### config.mk
export PLATFORM = ihp-sg13g2
export DESIGN_NAME = seven_seg_scroller
export DESIGN_NICKNAME = d
export VERILOG_FILES = /design/src/rtl/seven_seg_scroller.sv
export SDC_FILE = /design/constraint.sdc
export NUM_CORES = 1
export LEC_CHECK = 0
export BUFFER_PORTS_ARGS = -buffer_cell sg13g2_buf_2
export CORE_MARGIN = 30
export CORE_UTILIZATION = 52
export DETAILED_ROUTE_END_ITERATION = 8
export GPL_TIMING_DRIVEN = 0
export PLACE_DENSITY = 0.77
export SLEW_MARGIN = 0
export SYNTH_ARGS = -nofsm -noshare
export SYNTH_HDL_FRONTEND = slang
export SYNTH_SLANG_ARGS = --single-unit
### constraint.sdc
create_clock -name clk -period 1.4 [get_ports clk]
set_clock_uncertainty 0.05 [all_clocks]
set_input_delay 0.07 -clock clk [delete_from_list [all_inputs] [get_ports clk]]
set_output_delay 0.07 -clock clk [all_outputs]
set_load 0.05 [all_outputs]
### src/rtl/seven_seg_scroller.sv
// Display stage for the signed 5-digit BCD product: latches the value and scans a
// scrollable 4-symbol window of "sign + 5 digits" onto a multiplexed 7-segment display.
module seven_seg_scroller #(
    parameter int REFRESH_DIV = 100000
) (
    input  logic        clk,
    input  logic        rst,
    input  logic [19:0] bcd,
    input  logic        sign,
    input  logic        valid,
    input  logic        scroll_left,
    input  logic        scroll_right,
    output logic [3:0]  an,
    output logic [6:0]  seg
);

    localparam int CNT_W = (REFRESH_DIV > 1) ? $clog2(REFRESH_DIV) : 1;
    localparam logic [CNT_W-1:0] CNT_LAST = CNT_W'(REFRESH_DIV - 1);

    localparam logic [6:0] SEG_MINUS = 7'b0111111;
    localparam logic [6:0] SEG_BLANK = 7'b1111111;
    localparam logic [1:0] OFFSET_MAX = 2'd2;

    logic [19:0]      data_q, data_d;
    logic             sign_q, sign_d;
    logic [1:0]       offset_q, offset_d;
    logic [CNT_W-1:0] refreshCnt_q, refreshCnt_d;
    logic [1:0]       pos_q, pos_d;
    logic [3:0]       an_q, an_d;
    logic [6:0]       seg_q, seg_d;

    logic [2:0]       symIdx;
    logic [3:0]       symNib;

    function automatic logic [6:0] glyph(input logic [3:0] nib);
        logic [6:0] g;
        case (nib)
            4'd0:    g = 7'b1000000;
            4'd1:    g = 7'b1111001;
            4'd2:    g = 7'b0100100;
            4'd3:    g = 7'b0110000;
            4'd4:    g = 7'b0011001;
            4'd5:    g = 7'b0010010;
            4'd6:    g = 7'b0000010;
            4'd7:    g = 7'b1111000;
            4'd8:    g = 7'b0000000;
            4'd9:    g = 7'b0010000;
            default: g = SEG_BLANK;
        endcase
        return g;
    endfunction

    always_ff @(posedge clk) begin
        if (rst) begin
            data_q       <= '0;
            sign_q       <= 1'b0;
            offset_q     <= '0;
            refreshCnt_q <= '0;
            pos_q        <= '0;
            an_q         <= 4'b1111;
            seg_q        <= SEG_BLANK;
        end else begin
            data_q       <= data_d;
            sign_q       <= sign_d;
            offset_q     <= offset_d;
            refreshCnt_q <= refreshCnt_d;
            pos_q        <= pos_d;
            an_q         <= an_d;
            seg_q        <= seg_d;
        end
    end

    always_comb begin
        data_d = data_q;
        sign_d = sign_q;
        if (valid) begin
            data_d = bcd;
            sign_d = sign;
        end

        offset_d = offset_q;
        case ({scroll_left, scroll_right})
            2'b10: if (offset_q != OFFSET_MAX) offset_d = offset_q + 2'd1;
            2'b01: if (offset_q != 2'd0)       offset_d = offset_q - 2'd1;
            default: offset_d = offset_q;
        endcase

        refreshCnt_d = refreshCnt_q + CNT_W'(1);
        pos_d        = pos_q;
        if (refreshCnt_q == CNT_LAST) begin
            refreshCnt_d = '0;
            pos_d        = pos_q + 2'd1;
        end
    end

    // Output registers use the pre-edge pos/offset/data so anode and segments move together.
    always_comb begin
        symIdx = {1'b0, offset_q} + {1'b0, pos_q};
        symNib = 4'hF;
        case (symIdx)
            3'd0:    symNib = data_q[3:0];
            3'd1:    symNib = data_q[7:4];
            3'd2:    symNib = data_q[11:8];
            3'd3:    symNib = data_q[15:12];
            3'd4:    symNib = data_q[19:16];
            default: symNib = 4'hF;
        endcase

        if (symIdx == 3'd5)
            seg_d = sign_q ? SEG_MINUS : SEG_BLANK;
        else
            seg_d = glyph(symNib);

        an_d = ~(4'b0001 << pos_q);
    end

    assign an  = an_q;
    assign seg = seg_q;

endmodule

==> results of run 1 <==
==> cell families (layout without fill, tap and decap cells) <==
| kind of cell | after synthesis | after routing | synth area share (%) |
|---|---|---|---|
| flip-flops | 53 | 53 | 50.7 |
| buffers and inverters | 33 | 162 | 4.82 |
| multiplexers | 6 | 6 | 2.13 |
| AND/OR/NAND/NOR | 152 | 152 | 25.4 |
| XOR/XNOR | 21 | 21 | 5.95 |
| AO/OA/AOI/OAI | 57 | 57 | 10.8 |
| other | 1 | 53 | 0.142 |
==> layer usage <==
layer	part of all wire, %	up-vias	track usage (%)
Metal2	56	1209	14.6
Metal1	-	1424	-
Metal3	41	74	8.01
Metal5	0.019	-	0
Metal4	3.5	2	0.0525
==> worst max path at each step <==
stage / startpoint / endpoint / slack, ps / cells past startpoint
3_3_place_gp: pos_q[0]$_SDFFE_PP0P_ / seg[1]$_SDFF_PP1_ / -140 / 10
4_1_cts: pos_q[0]$_SDFFE_PP0P_ / seg[1]$_SDFF_PP1_ / -130 / 13
2_1_floorplan: pos_q[0]$_SDFFE_PP0P_ / seg[1]$_SDFF_PP1_ / 30 / 10
3_5_place_dp: pos_q[0]$_SDFFE_PP0P_ / seg[1]$_SDFF_PP1_ / -600 / 13
6_report: pos_q[0]$_SDFFE_PP0P_ / seg[6]$_SDFF_PP1_ / -220 / 11
5_1_grt: pos_q[0]$_SDFFE_PP0P_ / seg[6]$_SDFF_PP1_ / -250 / 9
==> synthesized netlist by cell type, drive strengths merged <==
| cell | n | area [sq um] |
|---|---|---|
| nor4 | 1 | 10.9 |
| a21oi | 31 | 281 |
| nand4 | 7 | 76.2 |
| nor3 | 6 | 61.7 |
| or2 | 4 | 36.3 |
| dfrbpq | 53 | 2600 |
| a21o | 1 | 12.7 |
| nand3 | 13 | 118 |
| tiehi | 1 | 7.26 |
| nand2 | 35 | 258 |
| and2 | 11 | 99.8 |
| inv | 12 | 65.3 |
| xnor2 | 13 | 189 |
| a22oi | 7 | 75.9 |
| nor2 | 36 | 272 |
| mux2 | 6 | 109 |
| or3 | 1 | 12.7 |
| a221oi | 4 | 58.1 |
| and4 | 2 | 29.0 |
| xor2 | 8 | 116 |
| buf | 21 | 181 |
| o21ai | 14 | 127 |
| nand2b | 29 | 263 |
| nor2b | 7 | 63.5 |
==> stage by stage <==
step | instance area [sq um] | setup TNS (ps) | hold slack, ps | utilization (%) | instances
after global placement | 5820 | -1120 | 191 | 59.8 | 410
after global routing | 7040 | -1530 | 15.9 | 72.5 | 504
final | 7040 | -1060 | 26.1 | 72.5 | 504
after CTS | 6800 | -718 | 13.2 | 70.0 | 480
after floorplan | 5500 | 0 | 126 | - | 375
after detailed placement | 5920 | -5350 | 194 | 61.0 | 425
==> sequential cells by signal, indices dropped and copies added, names as in the netlist <==
signal	count
an	4
offset_q	2
sign_q	1
pos_q	2
refreshCnt_q	17
seg	7
data_q	20
==> cell type report <==
type | count | area [sq um] | share of cell area (%)
Multi-Input combinational cell | 236 | 2300 | 32.6
Inverter | 12 | 72.6 | 1.03
Sequential cell | 53 | 2610 | 37.1
Buffer | 19 | 243 | 3.45
Timing Repair Buffer | 119 | 1290 | 18.3
Clock inverter | 3 | 16.3 | 0.232
Clock buffer | 9 | 131 | 1.85
Tie cell | 53 | 385 | 5.46
==> power breakdown <==
part / switching, mW / total (mW) / internal [mW]
clock network: 0.325 / 0.568 / 0.244
registers: 0.0253 / 2.12 / 2.09
logic: 0.189 / 0.361 / 0.172
total: 0.539 / 3.05 / 2.51
==> worst min-delay path, stage by stage <==
cell	delay, ps
buf_2	70
inv_1	60
nand3_1	50
==> timing repair <==
item | in CTS | in global routing
resized for setup | 36 | 18
endpoints found under the setup margin | 17 | 17
pin swaps | 15 | 22
setup buffers | 23 | 26
hold buffers | 21 | 0
cloned | 0 | 0
hold endpoints to repair | 21 | 0
==> placed cells by master, fill, tap and decap left out, types with 3 or more instances in the layout <==
cell and instances:
tiehi 53, xor2_1 8, buf_8 7, mux2_1 6, nand3_1 13, nand4_1 7
and2_1 10, xnor2_1 13, a22oi_1 7, or2_1 4, buf_2 50, o21ai_1 14
nor2b_1 7, a21oi_1 30, buf_4 12, dfrbpq_1 45, buf_1 54, dlygate4sd3_1 21
a221oi_1 4, nor2_2 6, inv_1 13, nor3_1 4, nand2b_1 29, dfrbpq_2 8
buf_16 3, nor2_1 30, nand2_1 34
==> run metrics, run 1 <==
Num Clock Sinks=53; largest net degree at the start of global routing=9; CTS Buffer Depth=2; crit path DAT=1670 ps; I/O Buffers=35; ANT cells=0; R2R setup slack=-220 ps; Metal4 wire length=382 um; vias per std cell=5.38; drt drc=0; nets=529; leakage power total=219 nW; gr ovfl total=0; status=complete, but fails checks; Slowest-stage cell, CP=dfrbpq_2; crit path cell chain=buf_2, nor2_2, buf_2, mux2_1, a22oi_1, a221oi_1, buf_2, buf_1, nor3_1, nor2_1, a22oi_1; delay-heaviest family, CP=buffers and inverters; max incr delay on CP=230 ps; Syn Inst Count=323; vias in the first global route=2622; WHS Path Cells=3; drt first pass iters=4; overall routed net length=10.8 mm; FF-to-FF End=seg[6]$_SDFF_PP1_; RSZ-0062 raised after global routing=yes; YS warnings=1; Worst setup SP type=flop; GP Congestion=0.500; Worst Path Max Fanout=5; violated checks=setup timing; core area=0.00972 sq mm; chip height=159 um; # setup viols final=7; synth unique cells=29; Final WS setup=-222 ps; Final Hold Fails=0; worst hold path class=in2reg; Vias=2709; FF-to-FF path depth=11; worst slew pin tran=271 ps; Max Fclk=0.616 GHz; hpwl dp=7.33 mm; Antenna Nets Post-Route=0; sequential-to-total area share from yosys stat=50.7%; Setup WS pre-CTS=-603 ps; ratio of cells with drive above 1 in the final layout=18.5%; Worst EP required=1450 ps; crit path capture type=flop; Worst VDD drop=4.08 mV; min Tclk post-route=1620 ps; tap cells=0; post-DR wirelength/cell=21.4 um; CTS buffer count=9; Max-Cap Viols=0; Initial Util=52.7%; #FFs+latches synth=53; CTS Root Buffer Type=buf_4; Bufs and invs on worst path=4; Hold Startpoint=rst; Die Area=0.0254 sq mm; Mapped Avg Cell Area=15.9 sq um; first-pass GRT wire length=16.3 mm; synthesized area=0.00512 sq mm; fill count=418; fin crit share=116%; max-fanout violation count=0; Syn-to-layout area delta=37.6%; Top Ports=37; Metal2 Wirelength=6.02 mm; Worst path most repeated cell=buf_2; # rows=26; antenna violations before repair=0; PD cells=433 mW/mm^2; slew margin rel.=89.2%; R2R Path Start=pos_q[0]$_SDFFE_PP0P_; CTS tree=done; clk slew on worst S/H paths=50 ps; WL Metal3=4.41 mm; Overall Global Routing Usage=5.48%; DIE WIDTH=159 um; CP Class=reg2reg; Slew Viols, Final=0; insertion delay to the later sink of the worst-skew pair=240 ps; total power=3.05 mW; Worst Hold Path EP=an[3]$_SDFF_PP1_; Detailed Route Iter0 Violations=145; CTS H-tree depth=3
No activity file was read; power rests on OpenSTA's default activity.
==> inputs of run 2 (changes only) <==
--- a/config.mk
+++ b/config.mk
@@ -11,6 +11,7 @@
 export DETAILED_ROUTE_END_ITERATION = 8
 export GPL_TIMING_DRIVEN = 0
 export PLACE_DENSITY = 0.77
+export REMOVE_ABC_BUFFERS = 1
 export SLEW_MARGIN = 0
 export SYNTH_ARGS = -nofsm -noshare
 export SYNTH_HDL_FRONTEND = slang
==> run 2 against run 1 <==
Against the previous run: fmax up 7.1%; clock-buffer cell count unchanged; highest routed layer is now Metal4; the flow still finishes with violations (setup timing); setup slack better by 110 ps; core utilization down 2.6 points; critical endpoint is now seg[3]$_SDFF_PP1_; final cell count down 3.6%; die area unchanged; register-to-register slack better by 110 ps; largest power group unchanged.
==> run metrics, run 2 (synthesis gave the netlist of run 1 again) <==
status=complete, but fails checks; violated checks=setup timing; ANT cells=0; Clock power frac=18.8%; nets=511; # setup viols final=7; Worst setup SP type=flop; Slew Viols, Final=0; CTS H-tree depth=3; crit path capture type=flop; # rows=26; tap cells=0; overall routed net length=9.82 mm; first-pass GRT wire length=15.1 mm; worst slew pin tran=211 ps; Hold Startpoint=valid; insertion delay to the later sink of the worst-skew pair=240 ps; CP endpoint=seg[3]$_SDFF_PP1_; CTS Buffer Depth=2; post-route cell area=0.00679 sq mm; antenna violations before repair=0; vias per std cell=5.35; chip height=159 um; PD cells=444 mW/mm^2; CP Launch Point=pos_q[0]$_SDFFE_PP0P_; Worst Path Max Fanout=8; Initial Util=52.7%; ratio of cells with drive above 1 in the final layout=16.9%; Sw Ratio=17.4%; DIE WIDTH=159 um; Die Area=0.0254 sq mm; Antenna Nets Post-Route=0; Worst path most repeated cell=a22oi_1; Max-Cap Viols=0; Syn-to-layout area delta=32.6%; commonest non-fill, non-tap cell in the layout=tiehi; Largest Register=data_q; Metal2 Wirelength=5.63 mm; R2R setup slack=-120 ps; clk slew on worst S/H paths=50 ps; Top Metal Used=Metal4; post-DR wirelength/cell=20.2 um; crit path cell chain=buf_8, mux2_1, a22oi_1, a22oi_1, a221oi_1, buf_2, nand2_2, or3_1, nand4_1; WL Metal3=3.84 mm; max incr delay on CP=220 ps; Vias=2601; Final WS setup=-115 ps; fin crit share=108%; drt drc=0; drt first pass iters=4; Setup WS pre-CTS=-388 ps; most frequent cells in the layout=tiehi (53), buf_2 (49), dfrbpq_1 (46); largest net degree at the start of global routing=9; FF-to-FF End=seg[3]$_SDFF_PP1_; leakage power total=230 nW; hold_ws=77.8 ps; setup_tns=-617 ps; Detailed Route Iter0 Violations=149; Overall Global Routing Usage=5.10%; slew margin rel.=91.6%; net switching power=0.524 mW; Num Clock Sinks=53; Max Fclk=0.660 GHz; FF-to-FF path depth=9; Flop pwr share=70.1%; min Tclk post-route=1520 ps; Worst VDD drop=3.61 mV; Placed Instance Area=0.00583 sq mm; CP Class=reg2reg; Metal4 wire length=348 um; fill count=440; worst hold path class=in2reg; CTS buffer count=9; Final Hold Fails=0; Slowest-stage cell, CP=dfrbpq_2; RSZ-0062 raised after global routing=yes; gr ovfl total=0; max-fanout violation count=0; I/O Buffers=36; max reg flops=20; R2R Path Start=pos_q[0]$_SDFFE_PP0P_; Top Ports=37; CTS tree=done; Comb power frac=11.1%; internal power=2.49 mW; CTS Root Buffer Type=buf_4; vias in the first global route=2538; crit path DAT=1580 ps; GP Congestion=0.490; Worst EP required=1460 ps; core area=0.00972 sq mm; hpwl dp=6.89 mm
-- run 2: cell count changes in the layout (fill, tap and decap cells not counted), sizes merged --
cell,before,now
buf,126,107
dlygate4sd3,21,22
-- run 2: power groups by stage --
stage | combinational [mW] | sequential, mW | clock (mW)
3_5_place_dp | 0.261 | 2.14 | 0
3_3_place_gp | 0.236 | 2.14 | 0
2_1_floorplan | 0.124 | 2.18 | 0
6_report | 0.334 | 2.12 | 0.568
5_1_grt | 0.363 | 2.12 | 0.636
4_1_cts | 0.318 | 2.11 | 0.590
-- run 2: what timing repair did --
| item | 4_1_cts | 5_1_grt |
|---|---|---|
| setup buffers | 27 | 12 |
| hold buffers | 22 | 0 |
| resized for setup | 27 | 15 |
| hold endpoints to repair | 21 | 0 |
| setup endpoints to repair | 18 | 17 |
| pin swaps | 19 | 14 |
-- run 2: layout make-up --
| cell class | instances | area, sq um | share of cell area (%) |
|---|---|---|---|
| inverter | 12 | 67.1 | 0.989 |
| tie | 53 | 385 | 5.66 |
| clock buffer | 9 | 131 | 1.92 |
| timing repair buffer | 120 | 1300 | 19.1 |
| sequential | 53 | 2610 | 38.4 |
| multi-input combinational | 236 | 2290 | 33.7 |
| clock inverter | 3 | 16.3 | 0.240 |
-- run 2: worst min-delay path by stage --
stage                          endpoint  slack, ps  cells after the start
3_3_place_gp     data_q[7]$_SDFFE_PP0P_        200                      3
5_1_grt        offset_q[1]$_SDFFE_PP0P_         90                      4
2_1_floorplan    data_q[0]$_SDFFE_PP0P_         70                      1
3_5_place_dp    data_q[11]$_SDFFE_PP0P_        180                      2
4_1_cts        offset_q[1]$_SDFFE_PP0P_         60                      4
6_report            sign_q$_SDFFE_PP0P_         80                      4
-- run 2: routing by layer --
metal / vias to the layer above / GRT usage (%)
Metal1: 1386 / -
Metal2: 1132 / 13.9
Metal3: 83 / 7.23
Metal4: 0 / 0
Metal5: - / 0
-- run 2: worst max-delay path, delay by kind of cell (launching register included) --
kind | cells | cell delay [ps]
muxes | 1 | 170
AOI/OAI and AO/OA | 3 | 360
and+or+nand+nor | 3 | 340
DFF | 1 | 220
buffers and inverters | 2 | 250
-- run 2: metrics by stage --
step | util (%) | instances | total power, mW
2_1_floorplan | - | 354 | 2.30
3_3_place_gp | 58.1 | 390 | 2.38
3_5_place_dp | 60.0 | 416 | 2.40
4_1_cts | 68.6 | 476 | 3.02
5_1_grt | 69.9 | 486 | 3.11
6_report | 69.9 | 486 | 3.02
==> inputs of run 3 (changes only) <==
--- a/config.mk
+++ b/config.mk
@@ -6,11 +6,13 @@
 export NUM_CORES = 1
 export LEC_CHECK = 0
 export BUFFER_PORTS_ARGS = -buffer_cell sg13g2_buf_2
-export CORE_MARGIN = 30
-export CORE_UTILIZATION = 52
+export CELL_PAD_IN_SITES_DETAIL_PLACEMENT = 1
+export CELL_PAD_IN_SITES_GLOBAL_PLACEMENT = 1
+export CORE_MARGIN = 24
+export CORE_UTILIZATION = 42
 export DETAILED_ROUTE_END_ITERATION = 8
 export GPL_TIMING_DRIVEN = 0
-export PLACE_DENSITY = 0.77
+export PLACE_DENSITY_LB_ADDON = 0.1
 export REMOVE_ABC_BUFFERS = 1
 export SLEW_MARGIN = 0
 export SYNTH_ARGS = -nofsm -noshare
==> run 3 against run 2 <==
Against the previous run: the run still ends with setup timing unresolved; global-route usage is 0.50 points higher; combinational power up 10%; register-to-register slack got worse by 120 ps; clock-buffer cell count did not move; sequential share of layout area decreased by 1.2 points; sequential cell count unchanged; fmax is 7.2% lower; final cell count rose by 3.5%; sequential power barely moved; critical path type unchanged.
==> run metrics, run 3 (synthesis gave the netlist of run 1 again) <==
CTS Root Buffer Type=buf_4; crit path cell chain=buf_8, buf_16, and2_2, o21ai_1, a221oi_1, buf_2, and4_2, nand2_2, buf_2, buf_1, o21ai_1, nand3_1; min Tclk post-route=1630 ps; hpwl dp=7.15 mm; Antenna Nets Post-Route=0; R2R setup slack=-230 ps; Slowest-stage cell, CP=and4_2; FF-to-FF End=seg[5]$_SDFF_PP1_; tap cells=0; WHS Path Cells=3; post-route cell area=0.00700 sq mm; GP Congestion=0.471; Final Hold Fails=0; final core utilization=59.9%; ANT cells=0; Comb power frac=12.1%; Die Area=0.0251 sq mm; leakage power total=280 nW; antenna violations before repair=0; max-fanout violation count=0; drt first pass iters=4; clk slew on worst S/H paths=50 ps; commonest non-fill, non-tap cell in the layout=buf_1; ratio of cells with drive above 1 in the final layout=17.5%; Largest Register=data_q; internal power=2.51 mW; insertion delay to the later sink of the worst-skew pair=230 ps; Detailed Route Iter0 Violations=132; CTS Buffer Depth=2; core area=0.0117 sq mm; crit path capture type=flop; Vias=2606; Clock power frac=18.4%; net switching power=0.533 mW; status=complete, but fails checks; max reg flops=20; Hold Startpoint=rst; max incr delay on CP=210 ps; overall routed net length=10.9 mm; CTS tree=done; slew margin rel.=89.6%; PD cells=435 mW/mm^2; gr ovfl total=0; vias per std cell=5.18; vias in the first global route=2680; worst hold path class=in2reg; Flop pwr share=69.4%; Worst setup SP type=flop; # rows=28; post-DR wirelength/cell=21.7 um; first-pass GRT wire length=16.5 mm; most frequent cells in the layout=buf_1 (55), tiehi (53), dfrbpq_1 (49); drt drc=0; Worst EP required=1460 ps; crit path DAT=1690 ps; Placed Instance Area=0.00582 sq mm; Top Ports=37; CTS buffer count=9; Sw Ratio=17.5%; Overall Global Routing Usage=5.59%; # setup viols final=7; Worst Path Max Fanout=4; CTS H-tree depth=3; fin crit share=117%; chip height=158 um; Max-Cap Viols=0; violated checks=setup timing; Final WS setup=-232 ps; CP Class=reg2reg; Num Clock Sinks=53; worst slew pin tran=262 ps; fill count=805; Max Fclk=0.613 GHz; nets=528; I/O Buffers=36; DIE WIDTH=158 um; total power=3.04 mW; FF-to-FF path depth=12; Worst Hold Path EP=data_q[7]$_SDFFE_PP0P_; RSZ-0062 raised after global routing=yes; Syn-to-layout area delta=36.7%; Initial Util=43.8%; R2R Path Start=pos_q[0]$_SDFFE_PP0P_; Worst VDD drop=9.30 mV; Slew Viols, Final=0; largest net degree at the start of global routing=9
-- run 3: cell types whose count changed in the layout (fill, tap and decap cells not counted), sizes merged --
cell         change
buf             +18
dlygate4sd3      -1
-- run 3: worst max-delay path by stage --
stage                             end  cells past startpoint             startpoint
floorplan           seg[3]$_SDFF_PP1_                      7  pos_q[0]$_SDFFE_PP0P_
global placement    seg[3]$_SDFF_PP1_                      7  pos_q[0]$_SDFFE_PP0P_
detailed placement  seg[3]$_SDFF_PP1_                     11  pos_q[0]$_SDFFE_PP0P_
CTS                 seg[3]$_SDFF_PP1_                     11  pos_q[0]$_SDFFE_PP0P_
global route        seg[3]$_SDFF_PP1_                     11  pos_q[0]$_SDFFE_PP0P_
finish              seg[5]$_SDFF_PP1_                     12  pos_q[0]$_SDFFE_PP0P_
-- run 3: critical path, delay by kind of cell, from the launching register on --
| kind | cells | cell delay, ps |
|---|---|---|
| AO/OA/AOI/OAI | 3 | 300 |
| flip-flops | 1 | 200 |
| buffers and inverters | 5 | 450 |
| AND/OR/NAND/NOR | 4 | 500 |
-- run 3: timing repair --
item | CTS | global route
hold buffers | 21 | 0
setup buffers | 34 | 26
hold endpoints to repair | 21 | 0
gates cloned | 0 | 0
setup endpoints to repair | 20 | 20
gates resized for setup | 35 | 16
pin swaps | 21 | 24
-- run 3: metal layers --
metal	vias to the layer above	routed length (um)	GRT usage, %
Metal1	1421	-	-
Metal5	-	0	0
Metal3	55	4410	8.31
Metal4	0	553	0.0176
Metal2	1130	5970	14.8
-- run 3: power by group through the flow --
| stage | clock (mW) | sequential (mW) | combinational, mW |
|---|---|---|---|
| 3_3_place_gp | 0 | 2.14 | 0.241 |
| 6_report | 0.561 | 2.11 | 0.369 |
| 5_1_grt | 0.631 | 2.12 | 0.405 |
| 4_1_cts | 0.589 | 2.11 | 0.328 |
| 3_5_place_dp | 0 | 2.14 | 0.263 |
| 2_1_floorplan | 0 | 2.18 | 0.124 |
-- run 3: area by class of cell --
cell class,count,area (sq um),area share [%]
sequential,53,2600,37.2
tie,53,385,5.50
clock buffer,9,131,1.87
timing repair buffer,137,1490,21.3
multi-input combinational,236,2310,33.0
inverter,12,65.3,0.933
clock inverter,3,16.3,0.233
-- run 3: metrics by stage --
step                TNS (ps)  worst slack, ps  hold slack [ps]  instances
floorplan              -1390             -247             72.7        354
global placement       -9090             -609              193        390
detailed placement     -5570             -684              200        415
CTS                     -569             -103             55.3        481
global route           -2270             -330             64.4        503
finish                 -1440             -232             62.7        503
